This design was run with modified .lib files in place of the original ASAP7 PDK's. Gate delays, capacitances and power were changed (see the excerpt below), so these are not the results of the original ASAP7. The PDK's .lef, .gds and wire RC files are unchanged.

[src/rtl/forward_hazard_unit_if.sv]
// Forwarding / hazard interface between the EX/ID pipeline stages and
// forward_hazard_unit.
//   master : pipeline side. Drives the ID/EX operand ids, the EX result and
//            control, and memory read data. Receives the forwarded values,
//            the selects and the stall controls.
//   slave  : forward_hazard_unit.
interface forward_hazard_unit_if #(
  parameter int DATA_WIDTH = 32
);
  logic [31:0]           if_id_instr;
  logic [4:0]            id_ex_rs;
  logic [4:0]            id_ex_rt;
  logic [4:0]            ex_dest;
  logic                  ex_reg_write;
  logic                  ex_mem_to_reg;
  logic [DATA_WIDTH-1:0] alu_result;
  logic [DATA_WIDTH-1:0] mem_read_data;

  logic [DATA_WIDTH-1:0] ex_mem_alu_result;
  logic [4:0]            ex_mem_dest;
  logic                  ex_mem_reg_write;
  logic                  ex_mem_mem_to_reg;
  logic [DATA_WIDTH-1:0] mem_wb_write_back_result;
  logic [4:0]            mem_wb_dest;
  logic                  mem_wb_reg_write;
  logic [1:0]            Forward_A;
  logic [1:0]            Forward_B;
  logic                  stall;
  logic                  id_ex_flush;

  modport master (
    output if_id_instr, id_ex_rs, id_ex_rt, ex_dest, ex_reg_write,
           ex_mem_to_reg, alu_result, mem_read_data,
    input  ex_mem_alu_result, ex_mem_dest, ex_mem_reg_write, ex_mem_mem_to_reg,
           mem_wb_write_back_result, mem_wb_dest, mem_wb_reg_write,
           Forward_A, Forward_B, stall, id_ex_flush
  );

  modport slave (
    input  if_id_instr, id_ex_rs, id_ex_rt, ex_dest, ex_reg_write,
           ex_mem_to_reg, alu_result, mem_read_data,
    output ex_mem_alu_result, ex_mem_dest, ex_mem_reg_write, ex_mem_mem_to_reg,
           mem_wb_write_back_result, mem_wb_dest, mem_wb_reg_write,
           Forward_A, Forward_B, stall, id_ex_flush
  );
endinterface

[src/rtl/forward_hazard_unit.sv]
// EX-stage forwarding producer and load-use hazard unit.
// It owns the EX/MEM and MEM/WB result and destination registers and
// generates the operand-forward selects for EX. It also detects load-use
// hazards and holds PC/IF-ID while ID/EX is bubbled.
//   clk   : pipeline clock, rising edge
//   reset : synchronous, active-high
//   bus   : forward_hazard_unit_if.slave (all data, control and forwarding signals)
// Forward select encoding: 00 = regfile, 01 = MEM/WB, 10 = EX/MEM.
module forward_hazard_unit #(
  parameter int DATA_WIDTH        = 32,
  parameter int LOAD_STALL_CYCLES = 1
) (
  input logic clk,
  input logic reset,
  forward_hazard_unit_if.slave bus
);

  typedef enum logic {IDLE, STALL} state_t;

  // Value loaded into the counter on hazard entry. The IDLE cycle that detects
  // the hazard is the first stall cycle, so STALL covers the remaining N-1.
  localparam logic [2:0] STALL_INIT = 3'(LOAD_STALL_CYCLES - 1);

  logic [DATA_WIDTH-1:0] ex_mem_alu_q, mem_wb_res_q;
  logic [4:0]            ex_mem_dest_q, mem_wb_dest_q;
  logic                  ex_mem_rw_q, ex_mem_m2r_q, mem_wb_rw_q;
  state_t                state;
  logic [2:0]            cnt;
  logic                  hazard;
  logic [1:0]            fwd_a, fwd_b;

  // Only the rs/rt fields of the ID instruction are used for hazard detection.
  logic unused_instr;
  assign unused_instr = ^{bus.if_id_instr[31:26], bus.if_id_instr[15:0]};

  assign hazard = bus.ex_reg_write && bus.ex_mem_to_reg && (bus.ex_dest != 5'd0) &&
                  ((bus.ex_dest == bus.if_id_instr[25:21]) ||
                   (bus.ex_dest == bus.if_id_instr[20:16]));

  always_ff @(posedge clk) begin
    if (reset) begin
      ex_mem_alu_q  <= '0;
      ex_mem_dest_q <= '0;
      ex_mem_rw_q   <= 1'b0;
      ex_mem_m2r_q  <= 1'b0;
      mem_wb_res_q  <= '0;
      mem_wb_dest_q <= '0;
      mem_wb_rw_q   <= 1'b0;
      state         <= IDLE;
      cnt           <= 3'd0;
    end else begin
      // Pipeline registers advance every cycle. During a stall, ID/EX carries
      // a bubble, so the values that advance are harmless.
      ex_mem_alu_q  <= bus.alu_result;
      ex_mem_dest_q <= bus.ex_dest;
      ex_mem_rw_q   <= bus.ex_reg_write;
      ex_mem_m2r_q  <= bus.ex_mem_to_reg;
      mem_wb_res_q  <= ex_mem_m2r_q ? bus.mem_read_data : ex_mem_alu_q;
      mem_wb_dest_q <= ex_mem_dest_q;
      mem_wb_rw_q   <= ex_mem_rw_q;

      case (state)
        IDLE: begin
          if (hazard && (LOAD_STALL_CYCLES > 1)) begin
            state <= STALL;
            cnt   <= STALL_INIT;
          end
        end
        STALL: begin
          // Leave as the counter reaches zero. The hazard is not re-checked
          // here because EX holds the bubble inserted on the first stall cycle.
          cnt <= cnt - 3'd1;
          if (cnt <= 3'd1) state <= IDLE;
        end
        default: begin
          state <= IDLE;
          cnt   <= 3'd0;
        end
      endcase
    end
  end

  // A load in EX/MEM is not a forward source: its ALU result is an address.
  // Register 0 is never forwarded. EX/MEM (the younger result) wins over MEM/WB.
  always_comb begin
    fwd_a = 2'b00;
    if (ex_mem_rw_q && !ex_mem_m2r_q && (ex_mem_dest_q != 5'd0) &&
        (ex_mem_dest_q == bus.id_ex_rs))
      fwd_a = 2'b10;
    else if (mem_wb_rw_q && (mem_wb_dest_q != 5'd0) && (mem_wb_dest_q == bus.id_ex_rs))
      fwd_a = 2'b01;
  end

  always_comb begin
    fwd_b = 2'b00;
    if (ex_mem_rw_q && !ex_mem_m2r_q && (ex_mem_dest_q != 5'd0) &&
        (ex_mem_dest_q == bus.id_ex_rt))
      fwd_b = 2'b10;
    else if (mem_wb_rw_q && (mem_wb_dest_q != 5'd0) && (mem_wb_dest_q == bus.id_ex_rt))
      fwd_b = 2'b01;
  end

  assign bus.ex_mem_alu_result        = ex_mem_alu_q;
  assign bus.ex_mem_dest              = ex_mem_dest_q;
  assign bus.ex_mem_reg_write         = ex_mem_rw_q;
  assign bus.ex_mem_mem_to_reg        = ex_mem_m2r_q;
  assign bus.mem_wb_write_back_result = mem_wb_res_q;
  assign bus.mem_wb_dest              = mem_wb_dest_q;
  assign bus.mem_wb_reg_write         = mem_wb_rw_q;
  assign bus.Forward_A                = fwd_a;
  assign bus.Forward_B                = fwd_b;
  assign bus.stall                    = (state == STALL) || hazard;
  assign bus.id_ex_flush              = (state == STALL) || hazard;

endmodule

[src/flat_wrapper.sv]
// flat-port wrapper written by rule: the top's interface ports become plain ports
module forward_hazard_unit_flat 
#(
  parameter int DATA_WIDTH        = 32,
  parameter int LOAD_STALL_CYCLES = 1
)
  (clk, reset, bus_if_id_instr, bus_id_ex_rs, bus_id_ex_rt, bus_ex_dest, bus_ex_reg_write, bus_ex_mem_to_reg, bus_alu_result, bus_mem_read_data, bus_ex_mem_alu_result, bus_ex_mem_dest, bus_ex_mem_reg_write, bus_ex_mem_mem_to_reg, bus_mem_wb_write_back_result, bus_mem_wb_dest, bus_mem_wb_reg_write, bus_Forward_A, bus_Forward_B, bus_stall, bus_id_ex_flush);
  forward_hazard_unit_if #(.DATA_WIDTH(DATA_WIDTH)) bus_i ();
  input logic clk;
  input logic reset;
  input wire logic [$bits(bus_i.if_id_instr)-1:0] bus_if_id_instr;
  input wire logic [$bits(bus_i.id_ex_rs)-1:0] bus_id_ex_rs;
  input wire logic [$bits(bus_i.id_ex_rt)-1:0] bus_id_ex_rt;
  input wire logic [$bits(bus_i.ex_dest)-1:0] bus_ex_dest;
  input wire logic [$bits(bus_i.ex_reg_write)-1:0] bus_ex_reg_write;
  input wire logic [$bits(bus_i.ex_mem_to_reg)-1:0] bus_ex_mem_to_reg;
  input wire logic [$bits(bus_i.alu_result)-1:0] bus_alu_result;
  input wire logic [$bits(bus_i.mem_read_data)-1:0] bus_mem_read_data;
  output wire logic [$bits(bus_i.ex_mem_alu_result)-1:0] bus_ex_mem_alu_result;
  output wire logic [$bits(bus_i.ex_mem_dest)-1:0] bus_ex_mem_dest;
  output wire logic [$bits(bus_i.ex_mem_reg_write)-1:0] bus_ex_mem_reg_write;
  output wire logic [$bits(bus_i.ex_mem_mem_to_reg)-1:0] bus_ex_mem_mem_to_reg;
  output wire logic [$bits(bus_i.mem_wb_write_back_result)-1:0] bus_mem_wb_write_back_result;
  output wire logic [$bits(bus_i.mem_wb_dest)-1:0] bus_mem_wb_dest;
  output wire logic [$bits(bus_i.mem_wb_reg_write)-1:0] bus_mem_wb_reg_write;
  output wire logic [$bits(bus_i.Forward_A)-1:0] bus_Forward_A;
  output wire logic [$bits(bus_i.Forward_B)-1:0] bus_Forward_B;
  output wire logic [$bits(bus_i.stall)-1:0] bus_stall;
  output wire logic [$bits(bus_i.id_ex_flush)-1:0] bus_id_ex_flush;
  assign bus_i.if_id_instr = bus_if_id_instr;
  assign bus_i.id_ex_rs = bus_id_ex_rs;
  assign bus_i.id_ex_rt = bus_id_ex_rt;
  assign bus_i.ex_dest = bus_ex_dest;
  assign bus_i.ex_reg_write = bus_ex_reg_write;
  assign bus_i.ex_mem_to_reg = bus_ex_mem_to_reg;
  assign bus_i.alu_result = bus_alu_result;
  assign bus_i.mem_read_data = bus_mem_read_data;
  assign bus_ex_mem_alu_result = bus_i.ex_mem_alu_result;
  assign bus_ex_mem_dest = bus_i.ex_mem_dest;
  assign bus_ex_mem_reg_write = bus_i.ex_mem_reg_write;
  assign bus_ex_mem_mem_to_reg = bus_i.ex_mem_mem_to_reg;
  assign bus_mem_wb_write_back_result = bus_i.mem_wb_write_back_result;
  assign bus_mem_wb_dest = bus_i.mem_wb_dest;
  assign bus_mem_wb_reg_write = bus_i.mem_wb_reg_write;
  assign bus_Forward_A = bus_i.Forward_A;
  assign bus_Forward_B = bus_i.Forward_B;
  assign bus_stall = bus_i.stall;
  assign bus_id_ex_flush = bus_i.id_ex_flush;
  forward_hazard_unit #(.DATA_WIDTH(DATA_WIDTH), .LOAD_STALL_CYCLES(LOAD_STALL_CYCLES)) u_core (.clk(clk), .reset(reset), .bus(bus_i));
endmodule
[config.mk]
export PLATFORM = asap7
export DESIGN_NAME = forward_hazard_unit_flat
export DESIGN_NICKNAME = d
export VERILOG_FILES = /design/src/rtl/forward_hazard_unit_if.sv /design/src/rtl/forward_hazard_unit.sv /design/src/flat_wrapper.sv
export SDC_FILE = /design/constraint.sdc
export NUM_CORES = 1
export LEC_CHECK = 0
export BUFFER_PORTS_ARGS = -buffer_cell BUFx3_ASAP7_75t_R
export CORE_ASPECT_RATIO = 1.25
export CORE_UTILIZATION = 40
export CORNER = WC
export DETAILED_ROUTE_END_ITERATION = 7
export GPL_TIMING_DRIVEN = 0
export PLACE_DENSITY = 0.74
export SLEW_MARGIN = 20
export SYNTH_ARGS = -nofsm -noshare
export SYNTH_HDL_FRONTEND = slang
export SYNTH_SLANG_ARGS = --single-unit
export TNS_END_PERCENT = 5
export WC_NLDM_LIB_FILES = /design/modified/asap7sc7p5t_AO_RVT_SS_nldm_211120.lib /design/modified/asap7sc7p5t_INVBUF_RVT_SS_nldm_220122.lib /design/modified/asap7sc7p5t_OA_RVT_SS_nldm_211120.lib /design/modified/asap7sc7p5t_SIMPLE_RVT_SS_nldm_211120.lib /design/modified/asap7sc7p5t_SEQ_RVT_SS_nldm_220123.lib
[constraint.sdc]
# times in ps, capacitances in fF
create_clock -name clk -period 365 [get_ports clk]
set_input_delay 0 -clock clk [delete_from_list [all_inputs] [get_ports clk]]
set_output_delay 0 -clock clk [all_outputs]
set_load 2 [all_outputs]
[asap7_excerpts/config.mk]
# Excerpt of asap7/config.mk
# A value set with ?= is a default, which the design's own settings replace.
export DONT_USE_CELLS          = *x1p*_ASAP7* *xp*_ASAP7*
export DONT_USE_CELLS          += SDF* ICG*
export MIN_ROUTING_LAYER       ?= M2
export MIN_CLK_ROUTING_LAYER   ?= M4
export MAX_ROUTING_LAYER       ?= M7
[asap7_excerpts/tech.lef]
# Excerpt of asap7/lef/asap7_tech_1x_201209.lef
LAYER M2
  TYPE ROUTING ;
  DIRECTION HORIZONTAL ;
  WIDTH 0.018 ;
  PITCH 0.045 0.036 ;
END M2
LAYER M3
  TYPE ROUTING ;
  DIRECTION VERTICAL ;
  PITCH 0.036 ;
  WIDTH 0.018 ;
END M3
LAYER M4
  TYPE ROUTING ;
  DIRECTION HORIZONTAL ;
  PITCH 0.048 ;
  WIDTH 0.024 ;
END M4
LAYER M5
  TYPE ROUTING ;
  DIRECTION VERTICAL ;
  PITCH 0.048 ;
  WIDTH 0.024 ;
END M5
LAYER M6
  TYPE ROUTING ;
  DIRECTION HORIZONTAL ;
  PITCH 0.064 ;
  WIDTH 0.032 ;
END M6
LAYER M7
  TYPE ROUTING ;
  DIRECTION VERTICAL ;
  PITCH 0.064 ;
  WIDTH 0.032 ;
  TYPE ROUTING ;
  DIRECTION VERTICAL ;
END M7
# Excerpt of asap7/lef/asap7sc7p5t_28_R_1x_220121a.lef
SITE asap7sc7p5t
  CLASS CORE ;
  SIZE 0.054 BY 0.270 ;
END asap7sc7p5t
[asap7_excerpts/setRC.tcl]
# Excerpt of asap7/setRC.tcl
# Resistance in kohm and capacitance in fF, per um of wire. Final timing uses extracted values instead.
set_layer_rc -layer M2 -resistance 4.62311E-02 -capacitance 1.84542E-01
set_layer_rc -layer M3 -resistance 3.63251E-02 -capacitance 1.53955E-01
set_layer_rc -layer M4 -resistance 2.03083E-02 -capacitance 1.89434E-01
set_layer_rc -layer M5 -resistance 1.93005E-02 -capacitance 1.71593E-01
set_layer_rc -layer M6 -resistance 1.18619E-02 -capacitance 1.76146E-01
set_layer_rc -layer M7 -resistance 1.25311E-02 -capacitance 1.47030E-01
set_wire_rc -signal -resistance 3.23151E-02 -capacitance 1.73323E-01
set_wire_rc -clock -resistance 5.13971E-02 -capacitance 1.44549E-01
[asap7_excerpts/modified/cells.lib]
/* Modified .lib (not the original ASAP7 values) */
/* Excerpt of the modified library that the flow read. Cells: for some kinds of gate, the type with
   the most instances after synthesis (run 1). It also covers part of the worst setup path after
   layout (run 1). Some of that path's arcs have their delay table, with only the index points near
   the path's slews and loads. Where several tables fit an arc's edges, the slowest sets its delay;
   tables that set no delay on this path are left out. Further tables are examples, with their first
   few index points only. Units and nominal conditions, the same in each file, are given once.
   Everything else is left out. */
/* /design/modified/asap7sc7p5t_AO_RVT_SS_nldm_211120.lib (modified) */
library (asap7sc7p5t_AO_RVT_SS_nldm_211120) {
  delay_model : table_lookup;
  capacitive_load_unit (1,ff);
  leakage_power_unit : "1pW";
  time_unit : "1ps";
  voltage_unit : "1V";
  input_threshold_pct_fall : 50;
  input_threshold_pct_rise : 50;
  nom_voltage : 0.63;
  output_threshold_pct_fall : 50;
  output_threshold_pct_rise : 50;
  slew_lower_threshold_pct_fall : 10;
  slew_lower_threshold_pct_rise : 10;
  slew_upper_threshold_pct_fall : 90;
  slew_upper_threshold_pct_rise : 90;
  lu_table_template (delay_template_7x7_x1) {
    variable_1 : input_net_transition;
    variable_2 : total_output_net_capacitance;
  }
  cell (AO21x1_ASAP7_75t_R) {
    area : 0.08748;
    leakage_power () {
      value : 2185.93;
    }
    pin (Y) {
      direction : output;
      function : "(A1 * A2) + (B)";
      timing () {
        related_pin : "A1";
        timing_sense : positive_unate;
        timing_type : combinational;
        cell_rise (delay_template_7x7_x1) {
          index_1 ("5, 10, 20");
          index_2 ("0.72, 1.44");
          values ( \
            "20.8508, 25.2878", \
            "21.9178, 26.3574", \
            "23.9816, 28.3921" \
          );
        }
      }
    }
    pin (A1) {
      direction : input;
      capacitance : 0.39617;
    }
    pin (A2) {
      direction : input;
      capacitance : 0.406754;
    }
    pin (B) {
      direction : input;
      capacitance : 0.407439;
    }
  }
}
/* /design/modified/asap7sc7p5t_INVBUF_RVT_SS_nldm_220122.lib (modified) */
library (asap7sc7p5t_INVBUF_RVT_SS_nldm_211120) {
  lu_table_template (delay_template_7x7_x1) {
    variable_1 : input_net_transition;
    variable_2 : total_output_net_capacitance;
  }
  cell (BUFx2_ASAP7_75t_R) {
    area : 0.0729;
    leakage_power () {
      value : 3564.35;
    }
    pin (Y) {
      direction : output;
      function : "A";
    }
    pin (A) {
      direction : input;
      capacitance : 0.460915;
    }
  }
  cell (BUFx6f_ASAP7_75t_R) {
    area : 0.1458;
    pin (Y) {
      direction : output;
      function : "A";
      timing () {
        related_pin : "A";
        timing_sense : positive_unate;
        timing_type : combinational;
        cell_fall (delay_template_7x7_x1) {
          index_1 ("10, 20, 40");
          index_2 ("2.88, 5.76");
          values ( \
            "27.0979, 30.6481", \
            "30.8248, 34.446", \
            "38.187, 41.8329" \
          );
        }
      }
    }
    pin (A) {
      direction : input;
      capacitance : 1.01851;
    }
  }
  cell (INVx1_ASAP7_75t_R) {
    area : 0.04374;
    leakage_power () {
      value : 834.446;
    }
    pin (Y) {
      direction : output;
      function : "!A";
      timing () {
        related_pin : "A";
        timing_sense : negative_unate;
        timing_type : combinational;
        cell_rise (delay_template_7x7_x1) {
          index_1 ("5, 10");
          index_2 ("0.72, 1.44, 2.88");
          values ( \
            "8.14754, 11.9911, 19.5805", \
            "9.59851, 13.4686, 21.0667" \
          );
        }
      }
    }
    pin (A) {
      direction : input;
      capacitance : 0.410924;
    }
  }
}
/* /design/modified/asap7sc7p5t_OA_RVT_SS_nldm_211120.lib (modified) */
library (asap7sc7p5t_OA_RVT_SS_nldm_211120) {
  lu_table_template (delay_template_7x7_x1) {
    variable_1 : input_net_transition;
    variable_2 : total_output_net_capacitance;
  }
  cell (OA21x2_ASAP7_75t_R) {
    area : 0.10206;
    leakage_power () {
      value : 3319.25;
    }
    pin (Y) {
      direction : output;
      function : "(A1 * B) + (A2 * B)";
      timing () {
        related_pin : "A1";
        timing_sense : positive_unate;
        timing_type : combinational;
        cell_rise (delay_template_7x7_x1) {
          index_1 ("5, 10, 20");
          index_2 ("1.44, 2.88, 5.76");
          values ( \
            "19.0243, 22.6797, 29.0598", \
            "19.9889, 23.6493, 30.0315", \
            "22.1638, 25.8068, 32.1938" \
          );
        }
      }
    }
    pin (A1) {
      direction : input;
      capacitance : 0.441184;
    }
    pin (A2) {
      direction : input;
      capacitance : 0.466915;
    }
    pin (B) {
      direction : input;
      capacitance : 0.457183;
    }
  }
}
/* /design/modified/asap7sc7p5t_SIMPLE_RVT_SS_nldm_211120.lib (modified) */
library (asap7sc7p5t_SIMPLE_RVT_SS_nldm_211120) {
  lu_table_template (delay_template_7x7_x1) {
    variable_1 : input_net_transition;
    variable_2 : total_output_net_capacitance;
  }
  power_lut_template (power_template_7x7_x1) {
    variable_1 : input_transition_time;
    variable_2 : total_output_net_capacitance;
  }
  cell (AND2x2_ASAP7_75t_R) {
    area : 0.08748;
    leakage_power () {
      value : 2777.91;
    }
    pin (Y) {
      direction : output;
      function : "(A * B)";
      internal_power () {
        related_pin : "B";
        rise_power (power_template_7x7_x1) {
          index_1 ("5, 10, 20");
          index_2 ("1.44, 2.88, 5.76");
          values ( \
            "0.231876, 0.24198, 0.250953", \
            "0.22904, 0.238474, 0.247693", \
            "0.22311, 0.231848, 0.240552" \
          );
        }
      }
    }
    pin (A) {
      direction : input;
      capacitance : 0.340097;
    }
    pin (B) {
      direction : input;
      capacitance : 0.372695;
    }
  }
  cell (AND3x1_ASAP7_75t_R) {
    area : 0.08748;
    pin (Y) {
      direction : output;
      function : "(A * B * C)";
      timing () {
        related_pin : "B";
        timing_sense : positive_unate;
        timing_type : combinational;
        cell_rise (delay_template_7x7_x1) {
          index_1 ("10, 20");
          index_2 ("0.72, 1.44");
          values ( \
            "39.1266, 45.7303", \
            "41.8448, 48.4244" \
          );
        }
      }
    }
    pin (A) {
      direction : input;
      capacitance : 0.416988;
    }
    pin (B) {
      direction : input;
      capacitance : 0.388461;
    }
    pin (C) {
      direction : input;
      capacitance : 0.387861;
    }
  }
  cell (AND4x2_ASAP7_75t_R) {
    area : 0.11664;
    pin (Y) {
      direction : output;
      function : "(A * B * C * D)";
      timing () {
        related_pin : "B";
        timing_sense : positive_unate;
        timing_type : combinational;
        cell_rise (delay_template_7x7_x1) {
          index_1 ("10, 20");
          index_2 ("1.44, 2.88");
          values ( \
            "57.3726, 65.6737", \
            "59.9997, 68.2816" \
          );
        }
      }
    }
    pin (A) {
      direction : input;
      capacitance : 0.419458;
    }
    pin (B) {
      direction : input;
      capacitance : 0.38771;
    }
    pin (C) {
      direction : input;
      capacitance : 0.384952;
    }
    pin (D) {
      direction : input;
      capacitance : 0.398384;
    }
  }
  cell (NAND2x1_ASAP7_75t_R) {
    area : 0.08748;
    leakage_power () {
      value : 1448.26;
    }
    pin (Y) {
      direction : output;
      function : "(!A) + (!B)";
      timing () {
        related_pin : "A";
        timing_sense : negative_unate;
        timing_type : combinational;
        cell_rise (delay_template_7x7_x1) {
          index_1 ("5, 10, 20");
          index_2 ("0.72, 1.44");
          values ( \
            "12.077, 15.9064", \
            "13.4035, 17.2658", \
            "16.2578, 20.0966" \
          );
        }
      }
    }
    pin (A) {
      direction : input;
      capacitance : 0.739919;
    }
    pin (B) {
      direction : input;
      capacitance : 0.739555;
    }
  }
  cell (NOR2x1_ASAP7_75t_R) {
    area : 0.08748;
    leakage_power () {
      value : 2502.18;
    }
    pin (Y) {
      direction : output;
      function : "(!A * !B)";
    }
    pin (A) {
      direction : input;
      capacitance : 0.639339;
    }
    pin (B) {
      direction : input;
      capacitance : 0.649845;
    }
  }
  cell (NOR3x2_ASAP7_75t_R) {
    area : 0.2916;
    pin (Y) {
      direction : output;
      function : "(!A * !B * !C)";
      timing () {
        related_pin : "A";
        timing_sense : negative_unate;
        timing_type : combinational;
        cell_fall (delay_template_7x7_x1) {
          index_1 ("10, 20, 40");
          index_2 ("1.44, 2.88");
          values ( \
            "15.7195, 19.9473", \
            "19.7319, 24.068", \
            "26.0308, 31.7442" \
          );
        }
      }
    }
    pin (A) {
      direction : input;
      capacitance : 1.70234;
    }
    pin (B) {
      direction : input;
      capacitance : 1.65702;
    }
    pin (C) {
      direction : input;
      capacitance : 1.52334;
    }
  }
  cell (OR5x1_ASAP7_75t_R) {
    area : 0.11664;
    leakage_power () {
      value : 1684.81;
    }
    pin (Y) {
      direction : output;
      function : "(A) + (B) + (C) + (D) + (E)";
      timing () {
        related_pin : "A";
        timing_sense : positive_unate;
        timing_type : combinational;
        cell_rise (delay_template_7x7_x1) {
          index_1 ("5, 10");
          index_2 ("0.72, 1.44");
          values ( \
            "14.7212, 17.8783", \
            "15.8355, 18.9955" \
          );
        }
      }
    }
    pin (A) {
      direction : input;
      capacitance : 0.468566;
    }
    pin (B) {
      direction : input;
      capacitance : 0.421697;
    }
    pin (C) {
      direction : input;
      capacitance : 0.420198;
    }
    pin (D) {
      direction : input;
      capacitance : 0.42144;
    }
    pin (E) {
      direction : input;
      capacitance : 0.45752;
    }
  }
  cell (XOR2x2_ASAP7_75t_R) {
    area : 0.16038;
    leakage_power () {
      value : 4048.58;
    }
    pin (Y) {
      direction : output;
      function : "(A * !B) + (!A * B)";
      timing () {
        related_pin : "B";
        timing_sense : negative_unate;
        timing_type : combinational;
        when : "A";
        cell_rise (delay_template_7x7_x1) {
          index_1 ("20, 40, 80");
          index_2 ("1.44, 2.88, 5.76");
          values ( \
            "41.5675, 46.2343, 54.2681", \
            "46.748, 51.4019, 59.4491", \
            "54.4736, 59.1159, 67.177" \
          );
        }
      }
      internal_power () {
        related_pin : "B";
        when : "!A";
        rise_power (power_template_7x7_x1) {
          index_1 ("5, 10, 20");
          index_2 ("1.44, 2.88, 5.76");
          values ( \
            "0.256721, 0.264573, 0.273398", \
            "0.255145, 0.26268, 0.271577", \
            "0.253014, 0.26025, 0.268978" \
          );
        }
      }
    }
    pin (A) {
      direction : input;
      capacitance : 0.584606;
    }
    pin (B) {
      direction : input;
      capacitance : 0.621798;
    }
  }
}
/* /design/modified/asap7sc7p5t_SEQ_RVT_SS_nldm_220123.lib (modified) */
library (asap7sc7p5t_SEQ_RVT_SS_nldm_220123) {
  lu_table_template (delay_template_7x7) {
    variable_1 : input_net_transition;
    variable_2 : total_output_net_capacitance;
  }
  power_lut_template (passive_power_template_7x1) {
    variable_1 : input_transition_time;
  }
  cell (DFFHQNx1_ASAP7_75t_R) {
    area : 0.2916;
    leakage_power () {
      value : 4533.47;
    }
    pin (QN) {
      direction : output;
      function : "IQN";
      timing () {
        related_pin : "CLK";
        timing_sense : non_unate;
        timing_type : rising_edge;
        cell_fall (delay_template_7x7) {
          index_1 ("20, 40");
          index_2 ("1.44, 2.88, 5.76");
          values ( \
            "95.0807, 110.124, 132.035", \
            "102.932, 117.98, 139.894" \
          );
        }
      }
    }
    pin (CLK) {
      direction : input;
      capacitance : 0.339445;
      internal_power () {
        when : "(!D * !QN)";
        fall_power (passive_power_template_7x1) {
          index_1 ("5, 10");
          values ( \
            "0.577667, 0.574975" \
          );
        }
      }
    }
    pin (D) {
      direction : input;
      capacitance : 0.398792;
    }
    ff (IQN,IQNN) {
      clocked_on : "CLK";
      next_state : "!D";
    }
  }
}
The following results are with the modified .lib, not the original.
* The excerpt's cells in the synthesized netlist (run 1)
Cells by type:
- AND2x2 | number 105, area 9.185 um^2
- DFFHQNx1 | number 81, area 23.620 um^2
- INVx1 | number 79, area 3.455 um^2
- AO21x1 | number 33, area 2.887 um^2
- XOR2x2 | number 25, area 4.010 um^2
- BUFx2 | number 16, area 1.166 um^2
- NOR2x1 | number 6, area 0.525 um^2
- OR5x1 | number 5, area 0.583 um^2
- AND3x1 | number 4, area 0.350 um^2
- NAND2x1 | number 3, area 0.262 um^2
- NOR3x2 | number 2, area 0.583 um^2
- BUFx6f | number 2, area 0.292 um^2
- OA21x2 | number 1, area 0.102 um^2
- other types (6) | number 15, area 2.100 um^2
- all cells | number 377, area 49.120 um^2

* Cell delays on the worst setup path of the routed design (run 1)
Loads are pin plus wire capacitance. Wire resistance can move a delay away from a plain table lookup.
Launch: kind reg-to-output, clock arrival at the launching flip-flop 94.2 ps
Arcs:
- DFFHQNx1 | pins CLK->QN, edge in and out rise->fall, input wire delay 0.0 ps, slew at the input 33.0 ps, load capacitance 3.18 fF, arc delay 117.4 ps
- XOR2x2 | pins B->Y, edge in and out fall->rise, input wire delay 0.4 ps, slew at the input 67.2 ps, load capacitance 0.58 fF, arc delay 49.2 ps
- AND3x1 | pins B->Y, edge in and out rise->rise, input wire delay 0.0 ps, slew at the input 12.1 ps, load capacitance 0.49 fF, arc delay 37.6 ps
- AND4x2 | pins B->Y, edge in and out rise->rise, input wire delay 0.0 ps, slew at the input 18.7 ps, load capacitance 2.62 fF, arc delay 66.4 ps
- NOR3x2 | pins A->Y, edge in and out rise->fall, input wire delay 0.2 ps, slew at the input 39.2 ps, load capacitance 1.06 fF, arc delay 24.3 ps
- BUFx6f | pins A->Y, edge in and out fall->fall, input wire delay 0.1 ps, slew at the input 23.5 ps, load capacitance 2.52 fF, arc delay 31.6 ps
At the end point: arrival 421.8 ps, data required time 365.0 ps, path slack -56.8 ps

The following results are with the modified .lib, not the original.
==> run summary, run 1 <==
Run status: finished with violations
Failing checks: negative setup slack
Total track usage: 0.08701
First-pass GRT wire length: 1876 um
I/O Pins: 198
Fmax: 2371 MHz
Clock skew: 5.441 ps
Die height: 14.39 um
Share of cells above drive strength 1: 0.7137
Critical path fanouts, max: 4
ANT cells: 0
Rel. slew slack: 0.7701
Synth Warn #: 1
Pre-CTS setup slack: 29.93 ps
Pwr Density: 7119 nW/um^2
Critical path arrival: 422 ps
Synth area leaders: DFFHQNx1 48%, AND2x2 19%, XOR2x2 8.2%, INVx1 7.0%, AO21x1 5.9%
Clock transition at path regs: 34 ps
Total gr overflow: 0
Synth-to-Final Area Change: 68.60%
Total Wirelength: 1255 um
Crit start category: register
Drt first pass iters: 4
Final worst slack: -56.81 ps
Cell Area, Synth: 49.12 um^2
Most frequent cells after synthesis: 105 x AND2x2, 81 x DFFHQNx1, 79 x INVx1
TritonCTS sink count: 81
Synth Area per Inst: 0.1303 um^2
Post-Synthesis Cells: 377
Yosys top cell area share: 0.4809
Setup crit end kind: output pin
# rows: 45
PortBufs: 174
Reg area: 23.62 um^2
H-Tree Depth: 3
Seq cells post-synth: 81
Final Max Tran Viols: 0
DRT iter0 DRCs: 44
Final GP Congestion: 0.5596
Share of the clock period used by the worst path: 1.156
Routed WL per cell: 1.480 um
Net Count, Synth: 492
Nets: 869
CTS Buffer Depth: 2
Worst min path class: input pin to register
Synth async-reset ratio: 0
Hpwl dp: 896.2 um
RSZ-0062 raised after global routing: yes
# Max-Cap Violations: 0
Cell taking the most area after synthesis: DFFHQNx1
Filler cells: 576
Most numerous cell in the Yosys netlist: AND2x2
# DRC: 0
Min Hold Slack: 8.198 ps
Vias: 4263
Die ar.: 171.4 um^2
Initial core utilization: 0.4091
CTS tree: built
CP Data Required Time: 365 ps
Main synth FF type: DFFHQNx1
Peak VDD IR: 3.766 mV
Final min period: 421.8 ps
Core ar.: 120.1 um^2
Final hold viol count: 0
Final ANT Viol Nets: 0
Kind of critical path: register to output pin
Chip width: 11.91 um
Post-synthesis cell type count: 19
Multi-input gate area: 20.53 um^2
Sequential area share after synthesis: 0.4809
Endpoints failing setup: 4
Vias in the first global route: 4289
TritonCTS Buffers: 9
Clock insertion delay at the later pin of the skew report: 95 ps
Pin slew with the least headroom to its limit: 73.56 ps
Leak: 1868 nW
CTS root buffer: BUFx4
Pin count of the biggest net entering global routing: 13
Via/cell ratio: 5.027
-- layout make-up --
| cell class | instances | area share |
|---|---|---|
| timing repair buffer | 368 | 0.3576 |
| sequential | 81 | 0.2852 |
| multi-input combinational | 198 | 0.2479 |
| inverter | 79 | 0.04173 |
| tap | 90 | 0.03169 |
| clock buffer | 14 | 0.02025 |
| buffer | 17 | 0.01514 |
| clock inverter | 1 | 0.0005282 |
-- stage by stage --
step	utilization	cells	setup TNS [ps]	power, mW	instance area [um^2]
6_report	0.6897	848	-189.7	0.5895	82.81
5_1_grt	0.6897	848	-247.4	0.6025	82.81
4_1_cts	0.6574	795	-198.0	0.5795	78.94
3_5_place_dp	0.5577	641	0	0.4063	66.97
3_3_place_gp	0.5577	641	0	0.4053	66.97
2_1_floorplan	-	377	0	0.3528	49.12
-- final timing paths --
check	start	to	slack [ps]	depth (start not counted)
hold / removal	bus_mem_read_data[16]	u_core.bus.mem_wb_write_back_result[16]	8	5
hold reg to reg	u_core.bus.ex_mem_reg_write	u_core.bus.mem_wb_reg_write	95	1
setup reg to reg	u_core.bus.ex_mem_mem_to_reg	u_core.bus.mem_wb_write_back_result[28]	68	5
setup / recovery	u_core.bus.ex_mem_dest[3]	bus_Forward_B[0]	-57	5
-- layout by cell type, fill, tap and decap left out --
master	instances
BUFx2	201
AND4x1	1
DFFHQNx1	81
AOI211x1	2
BUFx4	9
OA21x2	1
AND5x1	1
AND4x2	2
BUFx6f	6
XOR2x2	25
AOI21x1	1
XNOR2x2	7
OR5x1	5
NOR3x2	2
NAND2x1	3
AND2x2	105
BUFx8	1
NOR2x1	6
AND3x1	4
BUFx3	182
AO21x1	33
INVx1	80
-- cells by family (layout without fill, tap and decap cells) --
kind of cell,after synthesis,count (layout),synth area share
compound gates,37,37,0.07035
buf+inv,98,479,0.1018
xor+xnor,32,32,0.1045
simple gates,129,129,0.2425
flops,81,81,0.4809
-- report_power, final --
part | internal (mW) | switching [mW] | total [mW]
Combinational | 0.119 | 0.0363 | 0.157
Sequential | 0.275 | 0.00321 | 0.279
Clock | 0.0995 | 0.0540 | 0.154
-- per-layer routing --
layer / vias to the layer above / wire, um / GRT usage
M7: - / 0 / 0
M1: 1856 / - / -
M4: 111 / 110 / 0.03226
M2: 2042 / 385 / 0.1499
M6: 0 / 0 / 0
M5: 0 / 98 / 0.05073
M3: 254 / 659 / 0.1891
-- what timing repair did --
action | in CTS | in global routing
gates cloned | 0 | 0
setup buffers | 8 | 1
endpoints found under the hold margin | 78 | 26
setup endpoints to repair | 5 | 4
hold buffers | 133 | 52
gates resized for setup | 4 | 0
pin swaps | 5 | 0
-- worst max-delay path: stages (launching register included) --
cell	delay [ps]
DFFHQNx1	117
XOR2x2	49
AND3x1	38
AND4x2	66
NOR3x2	24
BUFx6f	32
No activity file was read; power rests on OpenSTA's default activity.
==> run 2: changes to the inputs <==
- CORE_ASPECT_RATIO: 1.25 -> 0.75
- CORE_UTILIZATION: 40 -> 47
- GPL_ROUTABILITY_DRIVEN: default -> 0
- PLACE_DENSITY: 0.74 -> 0.85
The following results are with the modified .lib, not the original.
==> run 2 against run 1 <==
The run still ends with negative setup slack unresolved. Global-route usage rose by 1.4 points. Count of clock-buffer cells in the layout fell by 1. Fmax rose by 0.66%. Critical path depth did not move. Worst hold slack improved by 0.47 ps. Clock skew fell by 0.90 ps. Highest routed layer unchanged. Register-to-register slack got worse by 6 ps. Via count rose by 2.7%. Final area fell by 1.2%. Combinational power barely moved. Utilization rose by 12 points. Non-clock buffer count fell by 2.
==> run summary, run 2 (same netlist as run 1, synthesis figures left out) <==
# rows: 32
CTS tree: built
Comb pwr share: 0.269
Endpoints failing setup: 4
Share of the clock period used by the worst path: 1.148
Critical path arrival: 419 ps
Vias in the first global route: 4210
Core ar.: 101.7 um^2
Worst min path class: input pin to register
H-Tree Depth: 3
Run status: finished with violations
Clock skew: 4.539 ps
Final ANT Viol Nets: 0
Total track usage: 0.1008
Final min period: 419.0 ps
PortBufs: 174
Die ar.: 149.8 um^2
ANT cells: 0
I/O Pins: 198
First-pass GRT wire length: 1939 um
Pin count of the biggest net entering global routing: 13
Drt first pass iters: 2
TritonCTS Buffers: 9
Net Switching: 94.37 uW
Area post-placement: 66.21 um^2
Post-route design area: 81.85 um^2
Peak VDD IR: 2.742 mV
Total Wirelength: 1298 um
RSZ-0062 raised after global routing: yes
# Max-Cap Violations: 0
Core Util, Final: 0.8048
Fmax: 2386 MHz
Sw frac: 0.1613
Total gr overflow: 0
Kind of critical path: register to output pin
Rel. slew slack: 0.7688
Initial core utilization: 0.4829
DRT iter0 DRCs: 82
# DRC: 0
Share of cells above drive strength 1: 0.7130
Pwr Density: 7148 nW/um^2
Clock transition at path regs: 33 ps
Final worst slack: -54.03 ps
Crit start category: register
Vias: 4378
Setup crit end kind: output pin
Clock share of power: 0.255
Via/cell ratio: 5.339
Chip width: 13.80 um
Die height: 10.85 um
Commonest non-fill, non-tap cell in the layout: BUFx2
Final Max Tran Viols: 0
Routed WL per cell: 1.583 um
Commonest cells after routing, fill and taps aside: 201 x BUFx2, 180 x BUFx3, 105 x AND2x2
Final hold viol count: 0
Failing checks: negative setup slack
Internal power: 488.9 uW
Filler cells: 440
Nets: 867
Clock insertion delay at the later pin of the skew report: 94 ps
CTS root buffer: BUFx4
Critical path fanouts, max: 4
Hpwl dp: 899.6 um
Synth-to-Final Area Change: 66.64%
Leak: 1859 nW
Pin slew with the least headroom to its limit: 73.98 ps
CP Data Required Time: 365 ps
TritonCTS sink count: 81
CTS Buffer Depth: 2
Flop pwr share: 0.476
## run 2: power groups by stage
stage | Clock, mW | Sequential [mW] | Combinational (mW)
2_1_floorplan | 0 | 0.288 | 0.0650
3_3_place_gp | 0 | 0.289 | 0.117
3_5_place_dp | 0 | 0.289 | 0.118
4_1_cts | 0.150 | 0.279 | 0.145
5_1_grt | 0.155 | 0.279 | 0.163
6_report | 0.149 | 0.279 | 0.157
## run 2: stage by stage
| step | setup TNS (ps) | cells | hold WS [ps] | setup slack, ps | power, mW |
|---|---|---|---|---|---|
| 3_3_place_gp | 0 | 615 | 28.62 | 34.15 | 0.4051 |
| 2_1_floorplan | 0 | 377 | 10.13 | 75.30 | 0.3528 |
| 5_1_grt | -249.4 | 820 | 3.974 | -72.42 | 0.5968 |
| 3_5_place_dp | 0 | 615 | 30.19 | 28.01 | 0.4063 |
| 6_report | -178.6 | 820 | 8.667 | -54.03 | 0.5851 |
| 4_1_cts | -196.3 | 764 | -49.57 | -58.21 | 0.5737 |
## run 2: cell type report
cell class | instances | area (um^2) | area share
tap | 64 | 1.866 | 0.02280
clock buffer | 13 | 1.560 | 0.01906
timing repair buffer | 366 | 29.44 | 0.3596
buffer | 17 | 1.254 | 0.01532
clock inverter | 2 | 0.1312 | 0.001603
inverter | 79 | 3.455 | 0.04222
multi-input combinational | 198 | 20.53 | 0.2508
sequential | 81 | 23.62 | 0.2886
## run 2: routing by layer
metal	vias to the layer above	GRT usage	part of all wire	routed length [um]
M6	0	0	0	0
M1	1852	-	-	-
M4	102	0.04349	0.10	132
M7	-	0	0	0
M5	0	0.05434	0.070	91
M3	284	0.1994	0.49	639
M2	2140	0.1986	0.34	435
## run 2: final timing paths
kind	depth (start not counted)	slack, ps	startpoint	to
setup / recovery	5	-54	u_core.bus.ex_mem_dest[1]	bus_Forward_A[0]
hold / removal	5	9	bus_mem_read_data[23]	u_core.bus.mem_wb_write_back_result[23]
setup reg to reg	5	62	u_core.bus.ex_mem_mem_to_reg	u_core.bus.mem_wb_write_back_result[29]
hold reg to reg	1	96	u_core.bus.ex_mem_reg_write	u_core.bus.mem_wb_reg_write
## run 2: critical path, cell delays in order, from the launching register on
cell,delay [ps]
DFFHQNx1,117
XOR2x2,47
AND3x1,38
AND4x2,66
NOR3x2,24
BUFx6f,32
## run 2: repair_timing
item / 4_1_cts / 5_1_grt
endpoints found under the hold margin: 78 / 28
hold buffers: 129 / 56
setup buffers: 7 / 0
endpoints found under the setup margin: 5 / 4
resized for setup: 4 / 0
pin swaps: 3 / 0
==> run 3: changes to the inputs <==
- ABC_AREA: default -> 1
- CORE_UTILIZATION: 47 -> 48
- PLACE_DENSITY: 0.85 -> 0.84
The following results are with the modified .lib, not the original.
==> run 3 against run 2 <==
The run still ends with negative setup slack unresolved. Worst setup slack gained 52 ps. Sequential power is essentially flat. Register-to-register slack gained 15 ps. Utilization shrank 0.59 points. Final area grew 6.1%. Routed wire length grew 8.1%. Global-route usage grew 0.077 points. Fmax grew 14%. Synthesized area grew 10%. Critical path depth is the same. Highest routed layer unchanged.
==> run summary, run 3 <==
Area post-placement: 71.25 um^2
Share of cells above drive strength 1: 0.6756
Most numerous cell in the Yosys netlist: INVx1
PortBufs: 175
H-Tree Depth: 3
Setup crit end kind: output pin
Endpoints failing setup: 2
Dpl cells: 643
Commonest cells after routing, fill and taps aside: 196 x BUFx2, 183 x BUFx3, 91 x INVx1
Pre-CTS setup slack: 83.05 ps
Worst min path class: input pin to register
Synth area leaders: DFFHQNx1 44%, BUFx6f 7.6%, NAND2x1 7.3%, INVx1 7.2%, OA211x2 7.1%
CP Data Required Time: 365 ps
DRT iter0 DRCs: 62
Failing checks: negative setup slack
# Max-Cap Violations: 0
Filler cells: 455
Pwr Density: 7160 nW/um^2
Pin slew with the least headroom to its limit: 101.2 ps
Share of the clock period used by the worst path: 1.005
Rel. slew slack: 0.6837
Pin count of the biggest net entering global routing: 14
Die ar.: 159.4 um^2
Run status: finished with violations
Synth Warn #: 1
Sequential area share after synthesis: 0.4372
Clock insertion delay at the later pin of the skew report: 94 ps
CTS root buffer: BUFx4
Cell taking the most area after synthesis: DFFHQNx1
Final hold viol count: 0
Synth-to-Final Area Change: 60.81%
TritonCTS Buffers: 9
Routed WL per cell: 1.658 um
Commonest non-fill, non-tap cell in the layout: BUFx2
Final worst slack: -1.984 ps
Post-Synthesis Cells: 402
Clock skew: 5.682 ps
Synth async-reset ratio: 0
Via/cell ratio: 5.470
Die height: 11.19 um
I/O Pins: 198
Final Non-Filler Cells: 846
Post-route design area: 86.87 um^2
Drt first pass iters: 4
RSZ-0062 raised after global routing: yes
Seq cells post-synth: 81
Peak VDD IR: 2.935 mV
Main synth FF type: DFFHQNx1
CTS tree: built
# DRC: 0
# rows: 33
Chip width: 14.25 um
Most frequent cells after synthesis: 89 x INVx1, 81 x DFFHQNx1, 45 x NAND2x1
Final ANT Viol Nets: 0
Yosys top cell area share: 0.4372
ANT cells: 0
CTS Buffer Depth: 2
Critical path arrival: 367 ps
Crit start category: register
Vias in the first global route: 4529
Critical Path Slowest Stage Cell: DFFHQNx1
Post-synthesis cell type count: 26
CP cell instances: XOR2x2, NAND3x1, NOR3x2, NOR2x2, BUFx3
First-pass GRT wire length: 2044 um
Total Wirelength: 1403 um
Hpwl dp: 976.7 um
PostCTS Resize Cnt: 0
Synth Area per Inst: 0.1344 um^2
Core Util, Final: 0.7989
Nets: 890
Cell Area, Synth: 54.02 um^2
TritonCTS sink count: 81
Total track usage: 0.1016
Leak: 2076 nW
Total gr overflow: 0
Vias: 4628
Min Hold Slack: 9.662 ps
Slowest stage delay, CP: 122 ps
Core ar.: 108.7 um^2
Kind of critical path: register to output pin
Final min period: 367.0 ps
Final Max Tran Viols: 0
Fmax: 2725 MHz
Critical path fanouts, max: 5
Clock transition at path regs: 34 ps
Initial core utilization: 0.4968
Net Count, Synth: 517
## run 3: repair_timing
action                                 CTS  global route
pin swaps                                6             3
hold buffers                           133            51
cloned                                   0             0
endpoints found under the hold margin   79            25
setup buffers                            2             1
setup endpoints to repair                2             4
## run 3: final timing paths
check                               startpoint                                      end  slack, ps  depth (start not counted)
setup / recovery     u_core.bus.ex_mem_dest[4]                         bus_Forward_B[0]         -2                          5
hold / removal            bus_mem_read_data[0]   u_core.bus.mem_wb_write_back_result[0]         10                          5
setup reg to reg  u_core.bus.ex_mem_mem_to_reg  u_core.bus.mem_wb_write_back_result[12]         77                          5
hold reg to reg    u_core.bus.ex_mem_reg_write              u_core.bus.mem_wb_reg_write         96                          1
## run 3: layout make-up
class / count / area [um^2] / share of cell area
flip-flops and latches: 81 / 23.62 / 0.2719
clock buffers: 12 / 1.677 / 0.01930
well taps: 66 / 1.925 / 0.02216
repair buffers: 362 / 28.99 / 0.3337
clock inverters: 4 / 0.2624 / 0.003021
inverters: 91 / 4.010 / 0.04616
plain buffers: 50 / 6.561 / 0.07553
multi-input cells: 180 / 19.83 / 0.2283
## run 3: cells by family after synthesis
group           Yosys count  share of synthesized area
buf+inv                 141                     0.1957
xor+xnor                 27                    0.08016
simple gates            110                     0.1919
flops                    81                     0.4372
compound gates           43                    0.09501
## run 3: layer usage
layer	part of all wire	routed length, um	vias up	track usage
M7	0	0	-	0
M6	0	0	0	0
M5	0.068	95	0	0.04437
M4	0.091	128	104	0.03587
M3	0.52	725	272	0.2210
M2	0.32	453	2341	0.1925
M1	-	-	1911	-
## run 3: worst max-delay path, delay by kind of cell (launching register included)
kind	cells	cell delay (ps)
xor gates and xnor gates	1	42
buffers and inverters	1	32
and+or+nand+nor	3	76
DFF	1	122
## run 3: power by group
part           total, mW  internal [mW]  switching, mW
logic              0.173          0.129         0.0422
registers          0.282          0.276        0.00574
clock network      0.167          0.110         0.0569
total              0.622          0.515          0.105
## run 3: stage by stage
step / power [mW] / TNS [ps]
floorplan: 0.3694 / 0
global placement: 0.4243 / 0
detailed placement: 0.4260 / 0
CTS: 0.6108 / -5.687
global route: 0.6350 / -40.47
finish: 0.6219 / -2.821
